File: src/rtl/vga_cmd_timing.sv
// rtl/vga_cmd_timing.sv - VGA sync/pixel generator that drains colour/mode commands from a byte FIFO
module vga_cmd_timing #(
    parameter int CLK_DIV   = 4,
    parameter int H_VISIBLE = 800,
    parameter int H_FP      = 40,
    parameter int H_SYNC    = 128,
    parameter int H_BP      = 88,
    parameter int V_VISIBLE = 600,
    parameter int V_FP      = 1,
    parameter int V_SYNC    = 4,
    parameter int V_BP      = 23,
    parameter bit HSYNC_POL = 1'b1,
    parameter bit VSYNC_POL = 1'b1,
    parameter int RD_LATCH  = 6,
    parameter int RD_END    = 8
) (
    input  logic       clk,
    input  logic       nrst,
    input  logic [7:0] cmd_data,
    input  logic       cmd_nef,
    output logic       cmd_nrd,
    output logic       hsync,
    output logic       vsync,
    output logic [3:0] red,
    output logic [3:0] green,
    output logic [3:0] blue,
    output logic       frame_start
);
    localparam int H_TOTAL = H_VISIBLE + H_FP + H_SYNC + H_BP;
    localparam int V_TOTAL = V_VISIBLE + V_FP + V_SYNC + V_BP;
    localparam int DIV_W   = (CLK_DIV > 1) ? $clog2(CLK_DIV) : 1;
    localparam int RT_W    = $clog2(RD_END + 1);

    localparam logic [DIV_W-1:0] DIV_LAST = DIV_W'(CLK_DIV - 1);
    localparam logic [11:0] H_LAST   = 12'(H_TOTAL - 1);
    localparam logic [11:0] V_LAST   = 12'(V_TOTAL - 1);
    localparam logic [12:0] HS_START = 13'(H_VISIBLE + H_FP);
    localparam logic [12:0] HS_END   = 13'(H_VISIBLE + H_FP + H_SYNC);
    localparam logic [12:0] VS_START = 13'(V_VISIBLE + V_FP);
    localparam logic [12:0] VS_END   = 13'(V_VISIBLE + V_FP + V_SYNC);

    typedef enum logic [1:0] {RD_IDLE, RD_STROBE, RD_RECOVER} rd_state_t;

    logic [DIV_W-1:0] div_cnt;
    logic [11:0]      hcount;
    logic [11:0]      vcount;
    logic             tick;
    logic             h_last;
    logic             v_last;
    logic             frame_wrap;
    logic             h_act;
    logic             v_act;
    logic             pix_on;

    rd_state_t        rd_state;
    logic [RT_W-1:0]  rtick;
    logic [RT_W-1:0]  rtick_next;
    logic             idle_hold;
    logic             nef_meta;
    logic             nef_s;
    logic [7:0]       cmd_byte;
    logic             byte_valid;

    logic [3:0] pend_red, pend_green, pend_blue;
    logic       pend_mode, pend_blank;
    logic [3:0] act_red, act_green, act_blue;
    logic       act_mode, act_blank;

    assign tick       = (div_cnt == '0);
    assign h_last     = (hcount == H_LAST);
    assign v_last     = (vcount == V_LAST);
    assign frame_wrap = tick && h_last && v_last;
    assign h_act      = ({1'b0, hcount} >= HS_START) && ({1'b0, hcount} < HS_END);
    assign v_act      = ({1'b0, vcount} >= VS_START) && ({1'b0, vcount} < VS_END);
    assign pix_on     = (hcount < 12'(H_VISIBLE)) && (vcount < 12'(V_VISIBLE)) && !act_blank;
    assign rtick_next = rtick + 1'b1;

    function automatic logic [3:0] shade(input logic [3:0] c, input logic on,
                                         input logic ramp_mode, input logic [3:0] ramp);
        if (!on)
            return 4'd0;
        if (ramp_mode)
            return (c != 4'd0) ? ramp : 4'd0;
        return c;
    endfunction

    always_ff @(posedge clk or negedge nrst) begin
        if (!nrst) begin
            div_cnt <= '0;
            hcount  <= '0;
            vcount  <= '0;
        end else begin
            div_cnt <= (div_cnt == DIV_LAST) ? '0 : div_cnt + 1'b1;
            if (tick) begin
                hcount <= h_last ? 12'd0 : hcount + 12'd1;
                if (h_last)
                    vcount <= v_last ? 12'd0 : vcount + 12'd1;
            end
        end
    end

    // Outputs describe the pixel whose counter value was current at the tick.
    always_ff @(posedge clk or negedge nrst) begin
        if (!nrst) begin
            hsync       <= !HSYNC_POL;
            vsync       <= !VSYNC_POL;
            red         <= 4'd0;
            green       <= 4'd0;
            blue        <= 4'd0;
            frame_start <= 1'b0;
        end else begin
            frame_start <= frame_wrap;
            if (tick) begin
                hsync <= h_act ? HSYNC_POL : !HSYNC_POL;
                vsync <= v_act ? VSYNC_POL : !VSYNC_POL;
                red   <= shade(act_red,   pix_on, act_mode, hcount[8:5]);
                green <= shade(act_green, pix_on, act_mode, hcount[8:5]);
                blue  <= shade(act_blue,  pix_on, act_mode, hcount[8:5]);
            end
        end
    end

    // IDLE dwells one extra cycle after a strobe so a stale synchronised
    // not-empty flag cannot launch a read of an already drained FIFO.
    always_ff @(posedge clk or negedge nrst) begin
        if (!nrst) begin
            nef_meta   <= 1'b0;
            nef_s      <= 1'b0;
            rd_state   <= RD_IDLE;
            cmd_nrd    <= 1'b1;
            rtick      <= '0;
            idle_hold  <= 1'b0;
            cmd_byte   <= 8'd0;
            byte_valid <= 1'b0;
            pend_red   <= 4'd0;
            pend_green <= 4'd0;
            pend_blue  <= 4'd0;
            pend_mode  <= 1'b0;
            pend_blank <= 1'b0;
        end else begin
            nef_meta <= cmd_nef;
            nef_s    <= nef_meta;
            if (byte_valid) begin
                byte_valid <= 1'b0;
                casez (cmd_byte)
                    8'b00??????: pend_red   <= cmd_byte[3:0];
                    8'b01??????: pend_green <= cmd_byte[3:0];
                    8'b10??????: pend_blue  <= cmd_byte[3:0];
                    default: begin
                        pend_mode  <= cmd_byte[0];
                        pend_blank <= cmd_byte[1];
                    end
                endcase
            end
            case (rd_state)
                RD_IDLE: begin
                    if (idle_hold) begin
                        idle_hold <= 1'b0;
                    end else if (nef_s && !byte_valid) begin
                        rd_state <= RD_STROBE;
                        cmd_nrd  <= 1'b0;
                        rtick    <= '0;
                    end
                end
                RD_STROBE: begin
                    rtick <= rtick_next;
                    if (rtick_next == RT_W'(RD_LATCH)) begin
                        cmd_byte   <= cmd_data;
                        byte_valid <= 1'b1;
                    end
                    if (rtick_next == RT_W'(RD_END)) begin
                        cmd_nrd  <= 1'b1;
                        rd_state <= RD_RECOVER;
                    end
                end
                RD_RECOVER: begin
                    rd_state  <= RD_IDLE;
                    idle_hold <= 1'b1;
                end
                default: rd_state <= RD_IDLE;
            endcase
        end
    end

    // Active registers sample pending before any same-cycle decode lands.
    always_ff @(posedge clk or negedge nrst) begin
        if (!nrst) begin
            act_red   <= 4'd0;
            act_green <= 4'd0;
            act_blue  <= 4'd0;
            act_mode  <= 1'b0;
            act_blank <= 1'b0;
        end else if (frame_wrap) begin
            act_red   <= pend_red;
            act_green <= pend_green;
            act_blue  <= pend_blue;
            act_mode  <= pend_mode;
            act_blank <= pend_blank;
        end
    end
endmodule

File: config.mk
export PLATFORM = asap7
export DESIGN_NAME = vga_cmd_timing
export DESIGN_NICKNAME = d
export VERILOG_FILES = /design/src/rtl/vga_cmd_timing.sv
export SDC_FILE = /design/constraint.sdc
export NUM_CORES = 1
export LEC_CHECK = 0
export ABC_AREA = 1
export BUFFER_PORTS_ARGS = -buffer_cell BUFx4_ASAP7_75t_R
export CAP_MARGIN = 5
export CORE_MARGIN = 1.5
export CORE_UTILIZATION = 39
export CORNER = WC
export DETAILED_ROUTE_END_ITERATION = 16
export HOLD_SLACK_MARGIN = 12.0
export PLACE_DENSITY = 0.61
export SLEW_MARGIN = 15
export SYNTH_ARGS = -nofsm -noshare
export SYNTH_HDL_FRONTEND = slang
export SYNTH_SLANG_ARGS = --single-unit
File: constraint.sdc
# times in ps, capacitances in fF
create_clock -name clk -period 695 [get_ports clk]
set_input_delay 0 -clock clk [delete_from_list [all_inputs] [get_ports clk]]
set_output_delay 0 -clock clk [all_outputs]
set_load 2 [all_outputs]
==> metrics.md, run 1 <==
| Metric | Value |
|---|---|
| Run status | completed |
| Worst-Skew Late Latency | 98 ps |
| Clk pin slew, worst setup/hold paths | 41 ps |
| Critical Path Source | vcount[7]$_DFFE_PN0P_ |
| Highest Clock Rate | 1914 MHz |
| Origin of the critical flop-to-flop path | vcount[7]$_DFFE_PN0P_ |
| Fin crit share | 75.18% |
| # diodes | 0 |
| Synth-to-layout area growth | 16.35% |
| Routability congestion estimate | 0.5569 |
| Cells after Synth | 493 |
| Yosys warning total | 1 |
| Mapped Area | 69.84 um^2 |
| FF-to-FF setup slack | 172 ps |
| Io pins | 27 |
| Buffers plus inverters on the worst setup path | 1 |
| HPWL Detailed | 804.7 um |
| Drt pass-1 iters | 4 |
| Grt ovf | 0 |
| CTS tree | done |
| Synth top area share | 46.68% |
| Worst-path cell chain | INVx2 > NOR2x1 > NAND2x1 > NOR3x1 > NAND2x2 > OAI21x1 > NOR2x1 |
| TritonCTS Buffers | 9 |
| CORE AREA | 176.5 um^2 |
| Setup Buffers After CTS | 0 |
| TNS Setup | 0 ps |
| Root buffer cell | BUFx4 |
| Crit path capture type | flop |
| CP required | 767 ps |
| Htree depth | 3 |
| RSZ-0062 raised after global routing | false |
| Vias in the first global route | 4,068 |
| Most numerous cell on the critical path | NOR2x1 |
| Share of cells above drive strength 1 | 20.57% |
| Leading area contributor after synthesis | DFFASRHQNx1 |
| Delay-heaviest family, CP | simple AND/OR/NAND/NOR gates |
| Fill cell count | 916 |
| Row count | 49 |
| Worst hold endpoint | cmd_byte[3]$_DFFE_PN0P_ |
| Routed Wire Length | 1.117 mm |
| Setup CP Type | reg2reg |
| Hold path start | cmd_data[3] |
| Critical-path top delay cell | DFFASRHQNx1 |
| Final hold slack | 18.63 ps |
| Detail Route Antenna Nets | 0 |
| Reg-to-reg endpoint | vcount[9]$_DFFE_PN0P_ |
| Final slew viol count | 0 |
| Top cells by area, synth | DFFASRHQNx1, NOR2x1, OAI21x1 |
| Register area share after synthesis | 46.68% |
| Max_cap viols | 0 |
| Worst-Margin Slew | 249.2 ps |
| Seq cells post-synth | 86 |
| Drt initial violations | 89 |
| Skew final | 7.775 ps |
| Worst setup SP type | flop |
| Grt M2 use | 12.81% |
| Full die area | 268.3 um^2 |
| Slew headroom | 22.13% |
| CP arrival | 595 ps |
| HP Class | in2reg |
| Chip height | 16.38 um |
| Initial core utilization | 39.58% |
| Via-to-Cell Ratio | 5.900 |
| Multi-input gate area | 32.09 um^2 |
| LEAKAGE | 875.6 nW |
| Sink Count | 86 |
| Hold Path Depth | 5 |
| Worst path max stage delay | 126 ps |
| Power Density | 2916 mW/mm^2 |
| Final-stage net count | 638 |
| # DRC | 0 |
| I/O Buffers | 24 |
| Die W | 16.38 um |
| Final-report hold violation count | 0 |
| R2R cell count | 7 |
| First-pass GRT wire length | 1.919 mm |
| Final setup fails | 0 |
| Placed cell count | 686 |
| Peak supply drop | 1.245 mV |
| Hold bufs inserted after CTS | 27 |
| Largest net degree at the start of global routing | 59 |
| Largest registers | hcount: 12 flops, vcount: 12 flops, cmd_byte: 6 flops |
| Vias | 4,307 |
| CTS Buffer Depth | 2 |
| Average wire per standard cell | 1.530 um |
| Average cell area after synthesis | 0.1417 um^2 |
| M4 Resource Use GR | 2.074% |
| GRT busiest layer | M2 |
| Crit path time final | 522.5 ps |
| Synth unique cells | 29 |
| Reg area | 32.60 um^2 |
| Final design utilization | 46.05% |
| M3 Usage GRT | 10.59% |
| GRT Util Overall | 5.412% |
| Layout Cells excl Fill | 730 |
| Crit path max fanout | 18 |
[stage by stage]
step                      setup slack [ps]  cell area (um^2)  total power [mW]
after floorplan                      295.7             73.56            0.1553
after global placement               178.3             77.45            0.1635
after detailed placement             170.9             77.45            0.1643
after CTS                            168.3             81.18            0.2386
after global routing                 145.2             81.25            0.2474
final                                172.5             81.25            0.2369
[worst max-delay path by stage]
stage | endpoint | slack, ps | cells after the start
floorplan | act_red[0]$_DFFE_PN0P_ | 296 | 8
global placement | vcount[9]$_DFFE_PN0P_ | 178 | 7
detailed placement | vcount[9]$_DFFE_PN0P_ | 171 | 7
CTS | act_mode$_DFFE_PN0P_ | 168 | 7
global route | vcount[9]$_DFFE_PN0P_ | 145 | 7
finish | vcount[9]$_DFFE_PN0P_ | 172 | 7
[cells in the final DEF, fill, tap and decap left out]
cell	count
NAND2x1	40
DFFASRHQNx1	86
INVx3	3
BUFx8	1
OAI21x1	54
NAND2x2	5
OR2x2	2
NOR2x2	3
BUFx4	33
OAI22x1	2
INVx5	3
TIEHIx1	86
INVx1	71
OA21x2	4
AOI22x1	1
OA22x2	1
NOR2x1	75
AND2x2	24
AND4x1	6
NOR3x1	7
AND3x1	11
AO22x1	1
NAND3x1	7
AOI21x1	10
AO21x1	37
INVx2	5
INVx4	1
BUFx2	30
XOR2x2	14
BUFx10	1
OR3x1	8
[cells in the mapped netlist (all sizes together)]
cell	count
OR2	2
XOR2	14
NAND2	45
OA21	4
OA22	1
NAND3	7
NOR2	78
INV	77
NOR3	7
AOI22	1
OAI21	54
OR3	8
AO21	37
OAI22	2
DFFASRHQN	86
TIEHI	1
AND3	11
AO22	1
AND4	6
AND2	24
AOI21	10
BUF	17
[kinds of logic (layout without fill, tap and decap cells)]
| family | Yosys count | count (layout) | share of synthesized area, % |
|---|---|---|---|
| flops | 86 | 86 | 46.68 |
| simple gates | 188 | 188 | 25.80 |
| xor+xnor | 14 | 14 | 3.215 |
| buf+inv | 94 | 148 | 7.307 |
| other cells | 1 | 86 | 0.06263 |
| compound gates | 110 | 110 | 16.93 |
[routing by layer]
layer	part of all wire [%]	routed length, um
M2	43	482
M3	49	550
M4	5.8	65
M5	1.7	19
M6	0	0
M7	0	0
[power by group]
group / switching, mW / internal (mW) / leakage (nW)
registers: 0.0135 / 0.0967 / 169
logic: 0.0273 / 0.0301 / 679
clock network: 0.0417 / 0.0268 / 27.9
total: 0.0825 / 0.154 / 876
[cell type report]
class	count	share of cell area, %
Sequential cell	86	40.12
Clock inverter	6	0.6639
Tie cell	86	4.629
Multi-Input combinational cell	312	39.49
Clock buffer	10	1.382
Tap cell	98	3.517
Inverter	77	4.271
Timing Repair Buffer	55	5.921
[worst min-delay path: stages]
cell    delay [ps]
BUFx2           23
BUFx4           36
BUFx2           28
AO21x1          29
BUFx2           27
No activity file was read; power rests on OpenSTA's default activity.
==> run 2, diff against run 1 <==
- clock period: 695 -> 540 ps (I/O delays scaled with it)
==> run 2 against run 1 <==
  * Design area increased by 0.68%
  * Worst setup slack worse by 98 ps
  * Sequential share of layout area decreased by 0.27 points
  * Global-route usage up 0.22 points
  * First-iteration DRC count fell by 19%
  * Critical path depth down 1
  * Critical path type unchanged
  * Largest power group unchanged
==> metrics.md, run 2 (synthesis results as in run 1) <==
| Metric | Value |
|---|---|
| Run status | completed |
| Fill cell count | 905 |
| GRT Util Overall | 5.634% |
| Delay-heaviest family, CP | buffers and inverters |
| TNS Setup | 0 ps |
| Buffers plus inverters on the worst setup path | 3 |
| Crit path time final | 465.1 ps |
| Combinational share of power | 24.1% |
| Worst path max stage delay | 119 ps |
| Final-stage net count | 644 |
| Routed Wire Length | 1.146 mm |
| Peak supply drop | 1.263 mV |
| Largest net degree at the start of global routing | 57 |
| CTS Buffer Depth | 2 |
| Setup CP Type | reg2reg |
| Max_cap viols | 0 |
| Root buffer cell | BUFx4 |
| Slew headroom | 32.72% |
| Final setup fails | 0 |
| Htree depth | 3 |
| Die W | 16.38 um |
| # diodes | 0 |
| Full die area | 268.3 um^2 |
| Worst-Margin Slew | 215.3 ps |
| Initial core utilization | 39.58% |
| Detail Route Antenna Nets | 0 |
| Crit path capture type | flop |
| Switching share of power | 32.32% |
| Psw | 0.09955 mW |
| FF-to-FF setup slack | 75 ps |
| Final slew viol count | 0 |
| Share of cells above drive strength 1 | 21.19% |
| Worst-Skew Late Latency | 96 ps |
| Row count | 49 |
| Io pins | 27 |
| CORE AREA | 176.5 um^2 |
| RSZ-0062 raised after global routing | false |
| CP required | 607 ps |
| Vias in the first global route | 4,119 |
| CP arrival | 532 ps |
| TritonCTS Buffers | 9 |
| I/O Buffers | 24 |
| Final-report hold violation count | 0 |
| Reg area | 32.60 um^2 |
| R2R cell count | 6 |
| Synth-to-layout area growth | 17.14% |
| Clk pin slew, worst setup/hold paths | 37 ps |
| Sink Count | 86 |
| Fin crit share | 86.13% |
| Largest registers | hcount: 12 flops, vcount: 12 flops, cmd_byte: 6 flops |
| Drt initial violations | 72 |
| Chip height | 16.38 um |
| Drt pass-1 iters | 3 |
| Most numerous cell on the critical path | BUFx3 |
| Highest Clock Rate | 2150 MHz |
| Grt ovf | 0 |
| Commonest cells after routing, fill and taps aside | DFFASRHQNx1, TIEHIx1, NOR2x1, INVx1, OAI21x1 |
| Multi-input gate area | 32.09 um^2 |
| Vias | 4,311 |
| Crit path max fanout | 24 |
| Via-to-Cell Ratio | 5.865 |
| Reg-to-reg endpoint | hcount[2]$_DFFE_PN0P_ |
| Clock network power share | 29.9% |
| CTS tree | done |
| Routability congestion estimate | 0.5486 |
| LEAKAGE | 891.5 nW |
| Register share of total power | 46.0% |
| HPWL Detailed | 833.9 um |
| Average wire per standard cell | 1.559 um |
| Origin of the critical flop-to-flop path | div_cnt[0]$_DFF_PN0_ |
| HP Class | in2async |
| Internal power | 0.2076 mW |
| Final hold slack | 16.29 ps |
| Power Density | 3765 mW/mm^2 |
| Critical-path top delay cell | DFFASRHQNx1 |
| First-pass GRT wire length | 1.956 mm |
| Skew final | 6.643 ps |
| Worst setup SP type | flop |
| Worst-path cell chain | NAND2x2 > BUFx3 > INVx2 > BUFx3 > NAND2x1 > XOR2x2 |
| # DRC | 0 |
-- run 2: cell count changes in the layout (fill, tap and decap cells not counted), sizes merged --
cell  change
BUF       +9
INV       -4
-- run 2: final cells by class --
| type | instances | area share, % |
|---|---|---|
| Sequential cell | 86 | 39.85 |
| Timing Repair Buffer | 61 | 6.452 |
| Tie cell | 86 | 4.598 |
| Inverter | 77 | 4.242 |
| Tap cell | 98 | 3.493 |
| Multi-Input combinational cell | 312 | 39.23 |
| Clock inverter | 2 | 0.1782 |
| Clock buffer | 13 | 1.960 |
-- run 2: how the worst max path moves through the flow --
stage | startpoint | end | slack (ps) | cells after the start
after floorplan | hcount[0]$_DFFE_PN0P_ | act_red[0]$_DFFE_PN0P_ | 141 | 8
after detailed placement | div_cnt[0]$_DFF_PN0_ | hcount[2]$_DFFE_PN0P_ | 78 | 6
after global placement | div_cnt[0]$_DFF_PN0_ | hcount[2]$_DFFE_PN0P_ | 86 | 6
after CTS | div_cnt[0]$_DFF_PN0_ | hcount[2]$_DFFE_PN0P_ | 73 | 6
final | div_cnt[0]$_DFF_PN0_ | hcount[2]$_DFFE_PN0P_ | 75 | 6
after global routing | div_cnt[0]$_DFF_PN0_ | hcount[2]$_DFFE_PN0P_ | 56 | 6
-- run 2: worst min-delay path, stage by stage --
cell	delay (ps)
BUFx2	19
BUFx2	22
BUFx2	22
BUFx4	38
BUFx2	57
-- run 2: per-layer routing --
layer | global-route usage, % | routed length, um
M7 | 0 | 0
M5 | 1.249 | 20
M3 | 11.11 | 573
M6 | 0 | 0
M4 | 2.074 | 66
M2 | 13.11 | 485
-- run 2: through the flow --
stage | power [mW] | cell area [um^2] | cells | util, % | setup slack [ps]
after CTS | 0.3107 | 81.74 | 734 | 46.32 | 72.64
final | 0.3080 | 81.81 | 735 | 46.36 | 74.90
after floorplan | 0.1997 | 73.56 | 578 | - | 140.7
after global placement | 0.2100 | 77.99 | 693 | 44.20 | 85.94
after detailed placement | 0.2112 | 77.99 | 693 | 44.20 | 78.33
after global routing | 0.3222 | 81.81 | 735 | 46.36 | 55.99
-- run 2: what timing repair did --
action,CTS,global route
setup buffers,0,0
hold buffers,26,1
setup endpoints to repair,0,0
endpoints found under the hold margin,63,1
-- run 2: power groups by stage --
stage,Sequential [mW],Combinational (mW),Clock (mW)
finish,0.142,0.0742,0.0921
global route,0.143,0.0799,0.0991
CTS,0.142,0.0743,0.0945
detailed placement,0.145,0.0663,0
global placement,0.145,0.0652,0
floorplan,0.142,0.0573,0
==> run 3, diff against run 2 <==
- ABC_AREA: 1 -> 0
- CELL_PAD_IN_SITES_DETAIL_PLACEMENT: unset -> 1
- CELL_PAD_IN_SITES_GLOBAL_PLACEMENT: unset -> 1
- PLACE_DENSITY: 0.61 -> 0.7
==> run 3 against run 2 <==
  * Clock-buffer cell count is the same
  * Register-to-register slack got worse by 31 ps
  * Combinational power up 11%
  * Wire length down 6.0%
  * Critical path depth shrank 1
  * Total power grew 7.3%
  * Synthesized cell count decreased by 22%
  * First-iteration DRC count rose by 56%
  * Global-route usage rose by 0.051 points
  * Synthesized area down 14%
  * Utilization rose by 2.1 points
  * Via count shrank 9.2%
  * Critical path type unchanged
==> metrics.md, run 3 <==
| Metric | Value |
|---|---|
| LEAKAGE | 798.8 nW |
| Power Density | 4524 mW/mm^2 |
| Largest net degree at the start of global routing | 61 |
| Clk pin slew, worst setup/hold paths | 37 ps |
| Sink Count | 86 |
| Register share of total power | 48.6% |
| Peak supply drop | 1.479 mV |
| FF-to-FF setup slack | 44 ps |
| Average cell area after synthesis | 0.1559 um^2 |
| WL M4 | 67 um |
| Compound-Gate Fraction of Synth Area | 14.40% |
| TritonCTS Buffers | 9 |
| Drt pass-1 iters | 4 |
| HP Class | in2reg |
| Vias in the first global route | 3,687 |
| Predominant post-synthesis flop cell | DFFASRHQNx1 |
| Fin crit share | 91.79% |
| Slew headroom | 46.81% |
| Worst-Margin Slew | 170.2 ps |
| Initial core utilization | 39.99% |
| Most common cell in the netlist | DFFASRHQNx1 |
| XOR/XNOR Fraction of Synth Area | 6.137% |
| Final setup fails | 0 |
| Switching share of power | 32.56% |
| Cells after Synth | 387 |
| Routed Wire Length | 1.077 mm |
| Origin of the critical flop-to-flop path | hcount[11]$_DFFE_PN0P_ |
| Seq cells post-synth | 86 |
| Register area share after synthesis | 54.02% |
| Largest registers | hcount: 12 flops, vcount: 12 flops, cmd_byte: 6 flops |
| Grt ovf | 0 |
| Share of cells above drive strength 1 | 28.33% |
| Skew final | 6.558 ps |
| Crit path time final | 495.7 ps |
| Layout Cells excl Fill | 630 |
| Run status | completed |
| Main combinational cell family by area after synthesis | simple AND/OR/NAND/NOR gates |
| Asr flop ratio synth | 100.0% |
| CTS tree | done |
| Max_cap viols | 0 |
| Synth-to-layout area growth | 21.07% |
| Hold Path Depth | 5 |
| Final-report hold violation count | 0 |
| HPWL Detailed | 774.9 um |
| Final slew viol count | 0 |
| CTS Buffer Depth | 2 |
| Worst hold endpoint | cmd_byte[1]$_DFFE_PN0P_ |
| CORE AREA | 150.9 um^2 |
| Average wire per standard cell | 1.710 um |
| Full die area | 238.4 um^2 |
| Clock network power share | 26.5% |
| I/O Buffers | 24 |
| Vias | 3,915 |
| Post-synthesis simple-gate area fraction | 19.91% |
| TNS Setup | 0 ps |
| Leading area contributor after synthesis | DFFASRHQNx1 |
| CP arrival | 561 ps |
| Hold path start | cmd_data[1] |
| # diodes | 0 |
| Psw | 0.1076 mW |
| CP required | 605 ps |
| Final hold slack | 21.41 ps |
| GRT Util Overall | 5.685% |
| Worst setup SP type | flop |
| Placed cell count | 585 |
| Final-stage net count | 547 |
| Post-synthesis adder-cell area fraction | 0% |
| First-pass GRT wire length | 1.794 mm |
| Io pins | 27 |
| Internal power | 0.2221 mW |
| Routability congestion estimate | 0.5269 |
| Via-to-Cell Ratio | 6.214 |
| Detail Route Antenna Nets | 0 |
| Synth top area share | 54.02% |
| Combinational share of power | 24.9% |
| Crit path capture type | flop |
| Root buffer cell | BUFx4 |
| Die W | 15.44 um |
| Row count | 45 |
| Chip height | 15.44 um |
| R2R cell count | 5 |
| Highest Clock Rate | 2017 MHz |
| Top post-synthesis cells by count | DFFASRHQNx1, INVx1, OA21x2 |
| Worst-Skew Late Latency | 93 ps |
| Crit path max fanout | 6 |
| Setup CP Type | reg2reg |
| Drt initial violations | 112 |
| Synth unique cells | 26 |
| Critical Path Source | hcount[11]$_DFFE_PN0P_ |
| Total power | 0.3306 mW |
| M3 Routed Length | 549 um |
| RSZ-0062 raised after global routing | false |
| # DRC | 0 |
| Htree depth | 3 |
| Mapped Area | 60.35 um^2 |
| Top cells by area, synth | DFFASRHQNx1, OA21x2, INVx1 |
| Yosys warning total | 1 |
| Setup Buffers After CTS | 0 |
| Commonest cells after routing, fill and taps aside | DFFASRHQNx1, TIEHIx1, INVx1, BUFx2, BUFx4 |
| Reg-to-reg endpoint | vcount[11]$_DFFE_PN0P_ |
| Wl on M2 | 435 um |
## run 3: cell count changes in the layout (fill, tap and decap cells not counted), moves of 7 or more
cell,before,now
NAND2x1,40,27
NOR2x1,75,21
AND3x1,11,26
OAI21x1,54,15
AND2x2,24,9
INVx1,71,57
OR5x1,0,8
AO22x1,1,12
NAND3x1,7,0
XNOR2x2,0,13
AO21x1,37,9
OA21x2,4,30
## run 3: worst max-delay path: stages (launching register included)
cell and delay, ps:
DFFASRHQNx1 106, INVx1 32, OR5x1 100, OR5x1 86
OR5x1 87, XOR2x2 57
## run 3: repair_timing
item | CTS | global route
hold buffers | 28 | 2
endpoints found under the setup margin | 0 | 0
hold endpoints to repair | 67 | 3
## run 3: metal layers
metal,GRT usage [%],part of all wire [%]
M3,11.47,51
M5,1.967,2.3
M7,0,0
M4,1.542,6.2
M2,12.71,40
M6,0,0
## run 3: power groups by stage
| stage | clock, mW | sequential, mW | combinational [mW] |
|---|---|---|---|
| floorplan | 0 | 0.160 | 0.0646 |
| global placement | 0 | 0.164 | 0.0723 |
| detailed placement | 0 | 0.164 | 0.0738 |
| CTS | 0.0895 | 0.161 | 0.0822 |
| global route | 0.0945 | 0.163 | 0.0874 |
| finish | 0.0875 | 0.161 | 0.0823 |
## run 3: layout make-up
cell class	count	area, um^2
Clock buffer	13	1.473
Clock inverter	2	0.1750
Fill cell	968	77.84
Inverter	57	2.493
Multi-Input combinational cell	232	24.41
Sequential cell	86	32.60
Tap cell	90	2.624
Tie cell	86	3.762
Timing Repair Buffer	64	5.526
## run 3: worst max path at each step
stage,to,cells after the start,slack [ps]
after floorplan,vcount[11]$_DFFE_PN0P_,5,54
after global placement,hcount[11]$_DFFE_PN0P_,6,54
after detailed placement,hcount[11]$_DFFE_PN0P_,6,47
after CTS,vcount[11]$_DFFE_PN0P_,5,43
after global routing,vcount[11]$_DFFE_PN0P_,5,29
final,vcount[11]$_DFFE_PN0P_,5,44
## run 3: cells by family after synthesis
logic type / Yosys count
compound gates: 79
simple gates: 130
xor+xnor: 23
flops: 86
other cells: 1
buf+inv: 68
## run 3: metrics by stage
stage,instance area (um^2),setup WS [ps],utilization (%)
global placement,69.12,54.08,45.81
finish,73.06,44.33,48.42
detailed placement,69.12,46.95,45.81
CTS,72.91,43.26,48.32
floorplan,64.06,53.82,-
global route,73.06,28.67,48.42
